===== config.mk =====
export PLATFORM = ihp-sg13g2
export DESIGN_NAME = tc_link_sequencer
export DESIGN_NICKNAME = d
export VERILOG_FILES = /design/src/rtl/tc_link_sequencer.sv
export SDC_FILE = /design/constraint.sdc
export NUM_CORES = 1
export LEC_CHECK = 0
export BUFFER_PORTS_ARGS = -buffer_cell sg13g2_buf_2
export CAP_MARGIN = 20
export CORE_ASPECT_RATIO = 1.75
export CORE_UTILIZATION = 40
export CTS_BUF_LIST = sg13g2_buf_8
export DETAILED_ROUTE_END_ITERATION = 8
export GPL_TIMING_DRIVEN = 0
export PLACE_DENSITY = 0.55
export SYNTH_ARGS = -nofsm -noshare
export SYNTH_HDL_FRONTEND = slang
export SYNTH_SLANG_ARGS = --single-unit

===== constraint.sdc =====
create_clock -name clk_i -period 3.9 [get_ports clk_i]
set_clock_uncertainty 0.05 [all_clocks]
set_input_delay 0.585 -clock clk_i [delete_from_list [all_inputs] [get_ports clk_i]]
set_output_delay 0.585 -clock clk_i [all_outputs]
set_load 0.01 [all_outputs]

===== src/rtl/tc_link_sequencer.sv =====
// tc_link_sequencer: buffers TC frame bytes from a valid/ready stream and
// serialises them MSB-first onto the three-wire TC link (active, clock, data).
// Each frame is framed by zero lead-in bits, zero trail-out bits and an
// inter-frame gap with the envelope low.
//
// state   | meaning
// --------+-----------------------------------------------------------
// S_IDLE  | link quiet, waiting for a complete frame (or a full FIFO)
// S_LEAD  | envelope high, LeadBits zero bits; first byte popped at end
// S_SHIFT | current byte shifted out bit7..bit0
// S_TRAIL | TrailBits zero bits after the last payload bit
// S_GAP   | envelope low for GapBits bit periods between frames
module tc_link_sequencer #(
  parameter int ClkDiv    = 4,
  parameter int FifoDepth = 16,
  parameter int LeadBits  = 8,
  parameter int TrailBits = 2,
  parameter int GapBits   = 16
) (
  input  logic        clk_i,
  input  logic        rst_i,
  input  logic        en_i,
  input  logic        byte_valid_i,
  output logic        byte_ready_o,
  input  logic [7:0]  byte_data_i,
  input  logic        byte_last_i,
  output logic        tc_active_o,
  output logic        tc_clk_o,
  output logic        tc_data_o,
  output logic        busy_o,
  output logic        underrun_o,
  output logic [15:0] frames_sent_o
);

  localparam int BitPeriod = 2 * ClkDiv;
  localparam int CntW      = (BitPeriod > 2) ? $clog2(BitPeriod) : 1;
  localparam int AddrW     = $clog2(FifoDepth);
  localparam int CountW    = AddrW + 1;

  typedef enum logic [2:0] {
    S_IDLE,
    S_LEAD,
    S_SHIFT,
    S_TRAIL,
    S_GAP
  } state_t;

  state_t state, state_next;

  // FIFO storage and bookkeeping
  logic [8:0]        mem [FifoDepth];
  logic [AddrW-1:0]  wr_ptr, rd_ptr;
  logic [CountW-1:0] count;
  logic [CountW-1:0] pending;
  logic              full, empty;
  logic              push, pop;
  logic [8:0]        head;

  // bit timer and per-state bit counter
  logic [CntW-1:0]   cnt;
  logic [15:0]       bit_cnt;
  logic              bit_end;

  // serialiser
  logic [7:0]        shreg;
  logic              cur_last;
  logic              load;

  logic              start_ok;
  logic              underrun_set;
  logic              frame_done;
  logic              underrun_q;
  logic [15:0]       frames_sent_q;

  assign full         = (count == CountW'(FifoDepth));
  assign empty        = (count == '0);
  assign byte_ready_o = ~full;
  assign push         = byte_valid_i & ~full;
  assign head         = mem[rd_ptr];

  assign bit_end  = (cnt == CntW'(BitPeriod - 1));
  assign start_ok = en_i & ((pending != '0) | full);

  // FIFO storage write; contents need no reset since count gates every read
  always_ff @(posedge clk_i) begin
    if (push) begin
      mem[wr_ptr] <= {byte_last_i, byte_data_i};
    end
  end

  // FIFO pointers, occupancy and count of complete frames held
  always_ff @(posedge clk_i) begin
    if (rst_i) begin
      wr_ptr  <= '0;
      rd_ptr  <= '0;
      count   <= '0;
      pending <= '0;
    end else begin
      if (push) wr_ptr <= wr_ptr + 1'b1;
      if (pop)  rd_ptr <= rd_ptr + 1'b1;
      case ({push, pop})
        2'b10:   count <= count + 1'b1;
        2'b01:   count <= count - 1'b1;
        default: count <= count;
      endcase
      case ({push & byte_last_i, pop & head[8]})
        2'b10:   pending <= pending + 1'b1;
        2'b01:   pending <= pending - 1'b1;
        default: pending <= pending;
      endcase
    end
  end

  // FSM state register
  always_ff @(posedge clk_i) begin
    if (rst_i) state <= S_IDLE;
    else       state <= state_next;
  end

  // next-state, FIFO pop and frame-event decode
  always_comb begin
    state_next   = state;
    pop          = 1'b0;
    load         = 1'b0;
    underrun_set = 1'b0;
    frame_done   = 1'b0;
    case (state)
      S_IDLE: begin
        if (start_ok) state_next = S_LEAD;
      end
      S_LEAD: begin
        if (bit_end && bit_cnt == 16'(LeadBits - 1)) begin
          state_next = S_SHIFT;
          pop        = 1'b1;
          load       = 1'b1;
        end
      end
      S_SHIFT: begin
        if (bit_end && bit_cnt == 16'd7) begin
          if (cur_last) begin
            state_next = S_TRAIL;
          end else if (!empty) begin
            pop  = 1'b1;
            load = 1'b1;
          end else begin
            underrun_set = 1'b1;
            state_next   = S_GAP;
          end
        end
      end
      S_TRAIL: begin
        if (bit_end && bit_cnt == 16'(TrailBits - 1)) begin
          state_next = S_GAP;
          frame_done = 1'b1;
        end
      end
      S_GAP: begin
        // chain straight into the next frame so the gap is exactly GapBits
        if (bit_end && bit_cnt == 16'(GapBits - 1)) begin
          state_next = start_ok ? S_LEAD : S_IDLE;
        end
      end
      default: state_next = S_IDLE;
    endcase
  end

  // bit timer and bit counter, restarted on every state entry
  always_ff @(posedge clk_i) begin
    if (rst_i || state == S_IDLE || state_next != state) begin
      cnt     <= '0;
      bit_cnt <= '0;
    end else begin
      cnt <= bit_end ? '0 : cnt + 1'b1;
      if (bit_end) begin
        if (state == S_SHIFT && bit_cnt == 16'd7) bit_cnt <= '0;
        else                                      bit_cnt <= bit_cnt + 1'b1;
      end
    end
  end

  // shift register: load on pop, shift at the end of each payload bit
  always_ff @(posedge clk_i) begin
    if (rst_i) begin
      shreg    <= '0;
      cur_last <= 1'b0;
    end else if (load) begin
      shreg    <= head[7:0];
      cur_last <= head[8];
    end else if (state == S_SHIFT && bit_end) begin
      shreg <= {shreg[6:0], 1'b0};
    end
  end

  // underrun pulse and completed-frame counter
  always_ff @(posedge clk_i) begin
    if (rst_i) begin
      underrun_q    <= 1'b0;
      frames_sent_q <= '0;
    end else begin
      underrun_q <= underrun_set;
      if (frame_done) frames_sent_q <= frames_sent_q + 16'd1;
    end
  end

  assign tc_active_o   = (state == S_LEAD) || (state == S_SHIFT) || (state == S_TRAIL);
  assign tc_clk_o      = tc_active_o && (cnt >= CntW'(ClkDiv));
  assign tc_data_o     = (state == S_SHIFT) && shreg[7];
  assign busy_o        = (state != S_IDLE);
  assign underrun_o    = underrun_q;
  assign frames_sent_o = frames_sent_q;

endmodule


# After elaboration in Yosys (flattened, before gate mapping)
# Memories as Yosys holds them, arrays and structs flattened. A register that Yosys moved wholly into a read port is not among the register bits.
# Index checks and enable logic that the tools add are counted.
[classes]
add_sub_neg = 9
magnitude_cmp = 1
eq_ne = 14
muxes = 26
bitwise = 8
n_reduce_logical = 20
[ops]
columns = ["cell", "n"]
rows = [
  ["adder 16 x 1 -> 16 bit (second input constant)", 2],
  ["2-to-1 mux 3 bit", 7],
  ["case mux 5 bit (2 select lines)", 2],
  ["== test 16 x 1 -> 1 bit (second input constant)", 1],
  ["== test 16 x 3 -> 1 bit (second input constant)", 1],
  ["== test 16 x 4 -> 1 bit (second input constant)", 1],
  ["2-to-1 mux 16 bit", 1],
  ["2-to-1 mux 8 bit", 2],
  ["case mux 3 bit (5 select lines)", 1],
  ["adder 5 x 1 -> 5 bit (second input constant)", 2],
  ["2-to-1 mux 1 bit", 10],
  ["subtractor 5 x 1 -> 5 bit (second input constant)", 2],
  ["adder 4 x 1 -> 4 bit (second input constant)", 2],
  ["2-to-1 mux 4 bit", 2],
  ["logical AND 1 bit", 7],
  ["== test 3 x 2 -> 1 bit (second input constant)", 2],
  ["== test 3 bit (second input constant)", 2],
  ["nonzero test 2 bit", 3],
  ["== test 5 bit (second input constant)", 1],
  ["logical NOT 5 bit", 1],
  ["nonzero test 5 bit", 1],
  ["AND 1 bit", 4],
  ["== test 2 x 1 -> 1 bit (second input constant)", 2],
  ["== test 2 bit (second input constant)", 2],
  ["12 further kinds", 17],
]
[totals]
reg_bits = 66
ramBits = 144
in_bits = 13
wordCells = 90
memories = 1
[memory_table]
columns = ["name", "depth", "width", "read_ports", "rd_ports_with_merged_regs", "write_ports", "line", "rtl"]
rows = [
  ["mem", 16, 9, 1, 1, 1, "51", "logic [8:0] mem [FifoDepth];"],
]

# Logic depth before layout (Yosys ltp)
# Gate-level depths: netlist (run 1).
[logic_depth]
depth_word = 9
mapped_depth = 10
ltp_nobuf = 6

# Least setup slack after synthesis (run 1)
# Ideal clock, no wire load.
[synth_path]
path_type = "input to register"
from = "in byte_valid_i"
to = "mem mem[13][0]"
t_arrival_ns = 1.320
required_ns = 3.728
path_slack_ns = 2.408
stages = 7
n_path_buf = 2
cell_sequence = "inv_1 a21oi_1 buf_4 nand2_1 nor3_1 buf_2 mux2_1"
[synth_between]
elab_chain_len = 3
[synth_rtl]
columns = ["element", "line", "rtl"]
rows = [
  ["start: declaration", "23", "input logic byte_valid_i,"],
  ["AND 1 bit", "78", "assign push = byte_valid_i & ~full;"],
  ["2-to-1 mux 1 bit", "86", "if (push) begin"],
  ["2-to-1 mux 1 bit (implied by the code)", "87", "mem[wr_ptr] <= {byte_last_i, byte_data_i};"],
  ["end: declaration", "51", ""],
]
# Every way passes these cells.

# Worst setup path in the final report (run 1)
[layout_path]
from = "reg bit_cnt[10]"
to = "reg bit_cnt[14]"
[layout_between]
elab_chain_len = 6
word_cells_on_any_way = 16
[layout_rtl]
columns = ["element", "line", "rtl"]
rows = [
  ["start: declaration", "61", "logic [15:0] bit_cnt;"],
  ["start signal: assignment", "176", "else bit_cnt <= bit_cnt + 1'b1;"],
  ["== test 16 x 4 -> 1 bit (tied with other cells)", "159", "if (bit_end && bit_cnt == 16'(GapBits - 1)) begin"],
  ["logical AND 1 bit, on equally long branches", "n/a", ""],
  ["2-to-1 mux 3 bit, on equally long branches", "n/a", ""],
  ["case mux 3 bit (5 select lines)", "127", "case (state)"],
  ["!= test 3 bit", "169", "if (rst_i || state == S_IDLE || state_next != state) begin"],
  ["logical OR 1 bit", "169", ""],
]
# Several ways; a longest one is shown, not always the timed one.
# A chain may end at the register's enable or synchronous reset.

==> results.toml, run 1 <==
[clock_network]
clk_pin_slew_ps = 30
clockRootBuffer = "buf_8"
ctsHoldBuffers = 0
cts_setup_buffers = 0
clock_sinks = 214
clock_latency_ps = 270
cts-htree-levels = 2
cts_buffers = 32
cts_resized = 0
tritoncts = "built"
clockBufferDepth = 3

[logic_synthesis]
ys_seq_area_share_pct = 54.3
yosys_warnings = 1
avgSynthCellArea_um2 = 22.7
syn_area_mm2 = 0.0193
synthCells = 850
ys_ff_latch = 214
netlist-cell-type-count = 36

[setup_path]
r2r-start = "bit_cnt[10]$_SDFFE_PP0P_"
cp_slowest_cell = "or4_1"
critPathLaunchType = "register"
worstRegToRegCells = 12
worstSetupPathType = "reg -> reg"
worstPathCellList = "nor4_2 > nand3_1 > buf_4 > buf_1 > or4_1 > a221oi_1 > nand3b_1 > buf_8 > buf_1 > buf_8 > buf_1 > nor3_1"
worstPathMaxFanout = 8
critPathRequiredTime_ps = 4000
crit_path_end_kind = "register"
cp_data_arrival_time_ps = 2330
max_stage_delay_ps = 280
r2r_slack_ps = 1670
cp_common_cell = "buf_1"
worst_r2r_endpoint = "bit_cnt[14]$_SDFFE_PP0P_"

[global_routing]
grtUsagemetal3_pct = 9.79
antenna_found_initial = 0
metal2_usage_pct = 19.9
busiest_layer = "Metal2"
grt_max_degree = 9
grt.total_usage_pct = 7.37
grt_pass1_vias = 7398
grt_first_pass_wirelength_mm = 54.0
grt-ovfl-total = 0
metal4_usage_pct = 0.696

[placed_design]
gp_congestion = 0.449
dpl.hpwl_mm = 27.7
port_buffers = 25
pre_cts_ws_ps = 1640

[drt]
wl_per_cell_um = 30.6
drt-vias-per-instance = 5.91
totalWireLength_mm = 36.0
num_vias = 6960
ant_nets = 0
first_iter_violations = 325
drc_errors = 0
dr.pass1.iters = 4

[sta]
finalSetupTns_ps = 0
worstMarginPinSlew_ps = 513
drv_slew = 0
max_freq_mhz = 448
setup_viol = 0
final.min_clock_period_ps = 2230
slew_headroom_pct = 79.5
final_hold_viol_count = 0
finalCritPeriodShare_pct = 57.2
final.setup.worst_slack_ps = 1670
drv_fanout = 0
rsz0062_at_grt = "false"

[cells_and_area]
syn_to_final_growth_pct = 15.3
diodes = 0
fin_nets = 1190
drive_above_1_share_pct = 9.01

[die]
die_area_mm2 = 0.0655
row_count = 76
io_pins = 35
start_util_pct = 40.6
die_w_um = 201
die_h_um = 326
taps = 0
core_mm2 = 0.0476

[hold_path]
hold_path.class = "reg -> reg"
holdPathStages = 2
min_to = "shreg[0]$_SDFFE_PP0P_"
hold_start = "shreg[0]$_SDFFE_PP0P_"

[job]
max-cap-violations = 0

[pwr]
leakagePower_nw = 1690
irDropWorstVdd_uv = 2640
power_density_mw_per_mm2 = 214

[status]
status = "completed"
==> cell usage after synthesis <==
cell type / count / share of area, %
dfrbpq_1: 214 / 54
mux2_1: 149 / 14
nor2_1: 56 / 2.1
buf_1: 47 / 1.8
mux4_1: 45 / 8.9
nor3_1: 40 / 1.9
nand2_1: 35 / 1.3
nand3_1: 28 / 1.3
xnor2_1: 23 / 1.7
nor2b_1: 19 / 0.89
a21oi_1: 18 / 0.85
buf_4: 17 / 1.3
inv_1: 16 / 0.45
xor2_1: 16 / 1.2
nand4_1: 14 / 0.79
and2_1: 13 / 0.61
o21ai_1: 12 / 0.56
buf_2: 11 / 0.52
nand2b_1: 9 / 0.42
a221oi_1: 8 / 0.60
buf_8: 8 / 0.98
nor4_1: 8 / 0.45
and3_1: 7 / 0.46
or2_1: 6 / 0.28
nand3b_1: 5 / 0.33
nor4_2: 5 / 0.56
a21o_1: 4 / 0.26
and4_1: 4 / 0.30
or4_1: 3 / 0.23
a21oi_2: 2 / 0.15
nor3_2: 2 / 0.17
or3_1: 2 / 0.13
a22oi_1: 1 / 0.056
nand2b_2: 1 / 0.075
nor2_2: 1 / 0.056
tiehi: 1 / 0.038
==> sequential cells by signal (all words and copies together), names as in the netlist, named ones only <==
signal         count
cnt                3
rd_ptr             4
shreg              8
wr_ptr             4
bit_cnt           16
count              5
frames_sent_o     16
underrun_o         1
state              3
cur_last           1
mem              144
pending            5
==> per-stage QoR <==
step	utilization (%)	cells	area (um2)	hold slack [ps]	total power, mW
floorplan	-	1063	20900	234	3.53
global placement	44.3	1088	21100	257	3.61
detailed placement	45.1	1143	21500	259	3.63
CTS	46.8	1177	22300	269	4.80
global route	46.8	1177	22300	273	4.92
finish	46.8	1177	22300	263	4.77
==> where the power goes <==
group / internal [mW] / total, mW / switching (mW)
Clock: 0.625 / 1.17 / 0.548
Sequential: 3.19 / 3.24 / 0.0530
Combinational: 0.196 / 0.359 / 0.163
==> area by class of cell <==
type                            count  area (um2)
Clock inverter                      1        7.26
Multi-Input combinational cell    536        7850
Fill cell                        2730       25300
Inverter                           16        87.1
Buffer                             83         876
Sequential cell                   214       10500
Clock buffer                       33         778
Tie cell                          214        1550
Timing Repair Buffer               80         626
==> layer usage <==
layer	wire length, um	up-vias
Metal2	21700	3179
Metal5	0	-
Metal1	-	3693
Metal4	1120	0
Metal3	13200	88
==> worst max path at each step <==
stage | from | endpoint | slack [ps] | cells after the start
4_1_cts | bit_cnt[10]$_SDFFE_PP0P_ | bit_cnt[14]$_SDFFE_PP0P_ | 1650 | 12
5_1_grt | bit_cnt[7]$_SDFFE_PP0P_ | bit_cnt[14]$_SDFFE_PP0P_ | 1480 | 12
2_1_floorplan | byte_valid_i | mem[13][0]$_DFFE_PP_ | 2410 | 7
3_5_place_dp | bit_cnt[10]$_SDFFE_PP0P_ | bit_cnt[14]$_SDFFE_PP0P_ | 1640 | 12
3_3_place_gp | register | shreg[7]$_SDFFE_PP0P_ | 1980 | 6
6_report | bit_cnt[10]$_SDFFE_PP0P_ | bit_cnt[14]$_SDFFE_PP0P_ | 1670 | 12
==> logic make-up (layout without fill, tap and decap cells) <==
kind of cell	count (synthesis)	after routing	synth area share, %
simple gates	258	258	12.4
flops	214	214	54.3
mux	194	194	22.9
buf+inv	99	213	4.99
compound gates	45	45	2.48
xor+xnor	39	39	2.93
other cells	1	214	0.0376
==> layout by cell type (no fill, tap or decap), drive strengths merged <==
| master | count |
|---|---|
| dfrbpq | 214 |
| tiehi | 214 |
| buf | 196 |
| mux2 | 149 |
| nor2 | 57 |
| mux4 | 45 |
| nor3 | 42 |
| nand2 | 35 |
| nand3 | 28 |
| xnor2 | 23 |
| a21oi | 20 |
| nor2b | 19 |
| inv | 17 |
| xor2 | 16 |
| nand4 | 14 |
| and2 | 13 |
| nor4 | 13 |
| o21ai | 12 |
| nand2b | 10 |
| a221oi | 8 |
| and3 | 7 |
| or2 | 6 |
| nand3b | 5 |
| and4 | 4 |
| a21o | 4 |
| or4 | 3 |
| or3 | 2 |
| a22oi | 1 |
==> worst max-delay path, delay by kind of cell (launching register included) <==
family,cells,cell delay [ps]
buffers and inverters,6,820
and+or+nand+nor,5,870
DFF,1,210
AOI/OAI and AO/OA,1,140
Power figures use the tool's default switching activity.
==> run 2, diff against run 1 <==
Settings changed: PLACE_DENSITY 0.55 to 0.57.
Clock period 3.9 ns to 1.8 ns, I/O delays scaled along.
==> results.toml, run 2 (same netlist as run 1, synthesis figures left out) <==
[cells_and_area]
syn_to_final_growth_pct = 18.4
final_cells = 1207
drive_above_1_share_pct = 13.2
fin_nets = 1220
largest-register = "mem"
num-fill-cells = 2699
final_common_cell = "tiehi"
largest_register_ffs = 144
layout_common_cells = "214 x tiehi, 207 x dfrbpq_1, 149 x mux2_1"
diodes = 0

[die]
die_w_um = 201
start_util_pct = 40.6
die_area_mm2 = 0.0655
core_mm2 = 0.0476
row_count = 76
io_pins = 35
taps = 0
die_h_um = 326

[setup_path]
crit_path_end_kind = "register"
critPathLaunchType = "register"
worstPathMaxFanout = 8
critPathRequiredTime_ps = 1910
cp_data_arrival_time_ps = 1830
worstSetupPathType = "reg -> reg"

[global_routing]
grt_first_pass_wirelength_mm = 54.8
grt-ovfl-total = 0
antenna_found_initial = 0
grt_max_degree = 9
grt_pass1_vias = 7375
grt.total_usage_pct = 7.44

[drt]
routed.top_layer = "Metal4"
drc_errors = 0
wl_per_cell_um = 29.7
first_iter_violations = 302
totalWireLength_mm = 35.9
dr_wl_metal4_um = 874
wl_metal2_mm = 22.0
num_vias = 7095
dr.pass1.iters = 5
drt-vias-per-instance = 5.88
ant_nets = 0
wl_metal3_mm = 13.1

[sta]
worstMarginPinSlew_ps = 420
final.setup.worst_slack_ps = 82.7
drv_fanout = 0
max_freq_mhz = 582
setup_viol = 0
slew_headroom_pct = 83.2
final.min_clock_period_ps = 1720
final_hold_viol_count = 0
rsz0062_at_grt = "true"
finalCritPeriodShare_pct = 95.4
drv_slew = 0

[placed_design]
port_buffers = 25
dpl.hpwl_mm = 27.1
gp_congestion = 0.454
pre_cts_ws_ps = -473
place_inst = 1143

[status]
status = "completed"

[clock_network]
clockRootBuffer = "buf_8"
clk_pin_slew_ps = 30
tritoncts = "built"
clock_latency_ps = 280
clockBufferDepth = 3
cts-htree-levels = 2
clock_sinks = 214
cts_buffers = 32

[job]
max-cap-violations = 0

[pwr]
irDropWorstVdd_uv = 6420
power.total_mw = 10.4
power_density_mw_per_mm2 = 455
leakagePower_nw = 1670

[hold_path]
hold_path.class = "in -> reg"
[run 2: changes by cell type in the layout (fill, tap and decap cells not counted), sizes merged]
cell / before / now
buf: 196 / 226
[run 2: per-stage QoR]
stage	utilization [%]	TNS [ps]	hold WS, ps	instance area [um2]
global placement	44.3	-271	258	21100
CTS	47.2	0	120	22400
detailed placement	45.1	-27170	260	21500
global route	48.1	-377	111	22900
floorplan	-	0	234	20900
finish	48.1	0	149	22900
[run 2: final timing paths]
kind | start | endpoint | slack [ps] | depth (start not counted)
setup reg to reg | bit_cnt[12]$_SDFFE_PP0P_ | cnt[0]$_SDFF_PP0_ | 80 | 15
hold reg to reg | mem[9][5]$_DFFE_PP_ | mem[9][5]$_DFFE_PP_ | 270 | 1
hold / removal | byte_last_i | mem[1][8]$_DFFE_PP_ | 150 | 2
setup / recovery | bit_cnt[12]$_SDFFE_PP0P_ | cnt[0]$_SDFF_PP0_ | 80 | 15
[run 2: per-layer routing]
metal / track usage [%] / up-vias
Metal1: - / 3755
Metal2: 20.8 / 3228
Metal3: 9.81 / 112
Metal4: 0.0919 / 0
Metal5: 0 / -
[run 2: final cells by class]
| class | count | area [um2] | area share (%) |
|---|---|---|---|
| clock buffers | 33 | 778 | 3.40 |
| flip-flops and latches | 214 | 10500 | 45.9 |
| plain buffers | 83 | 904 | 3.95 |
| tie cells | 214 | 1550 | 6.79 |
| clock inverters | 1 | 7.26 | 0.0317 |
| repair buffers | 110 | 1110 | 4.84 |
| inverters | 16 | 87.1 | 0.381 |
| multi-input cells | 536 | 7940 | 34.7 |
[run 2: repair_timing]
| action | in CTS | in global routing |
|---|---|---|
| hold buffers | 0 | 0 |
| setup endpoints to repair | 156 | 132 |
| resized for setup | 29 | 49 |
| setup buffers | 11 | 19 |
| cloned | 0 | 0 |
| pin swaps | 9 | 22 |
[run 2: report_power, final]
part / internal, mW / switching (mW)
logic: 0.469 / 0.370
clock network: 1.35 / 1.18
registers: 6.91 / 0.118
[run 2: worst max-delay path, stage by stage, from the launching register on]
cell,delay (ps)
dfrbpq_2,200
nor4_2,130
buf_2,110
nand3_1,90
buf_4,110
buf_16,80
buf_1,70
nor3_2,130
buf_1,110
a21oi_2,70
a21oi_2,90
buf_8,100
buf_8,80
buf_8,70
buf_8,80
nor3_2,40
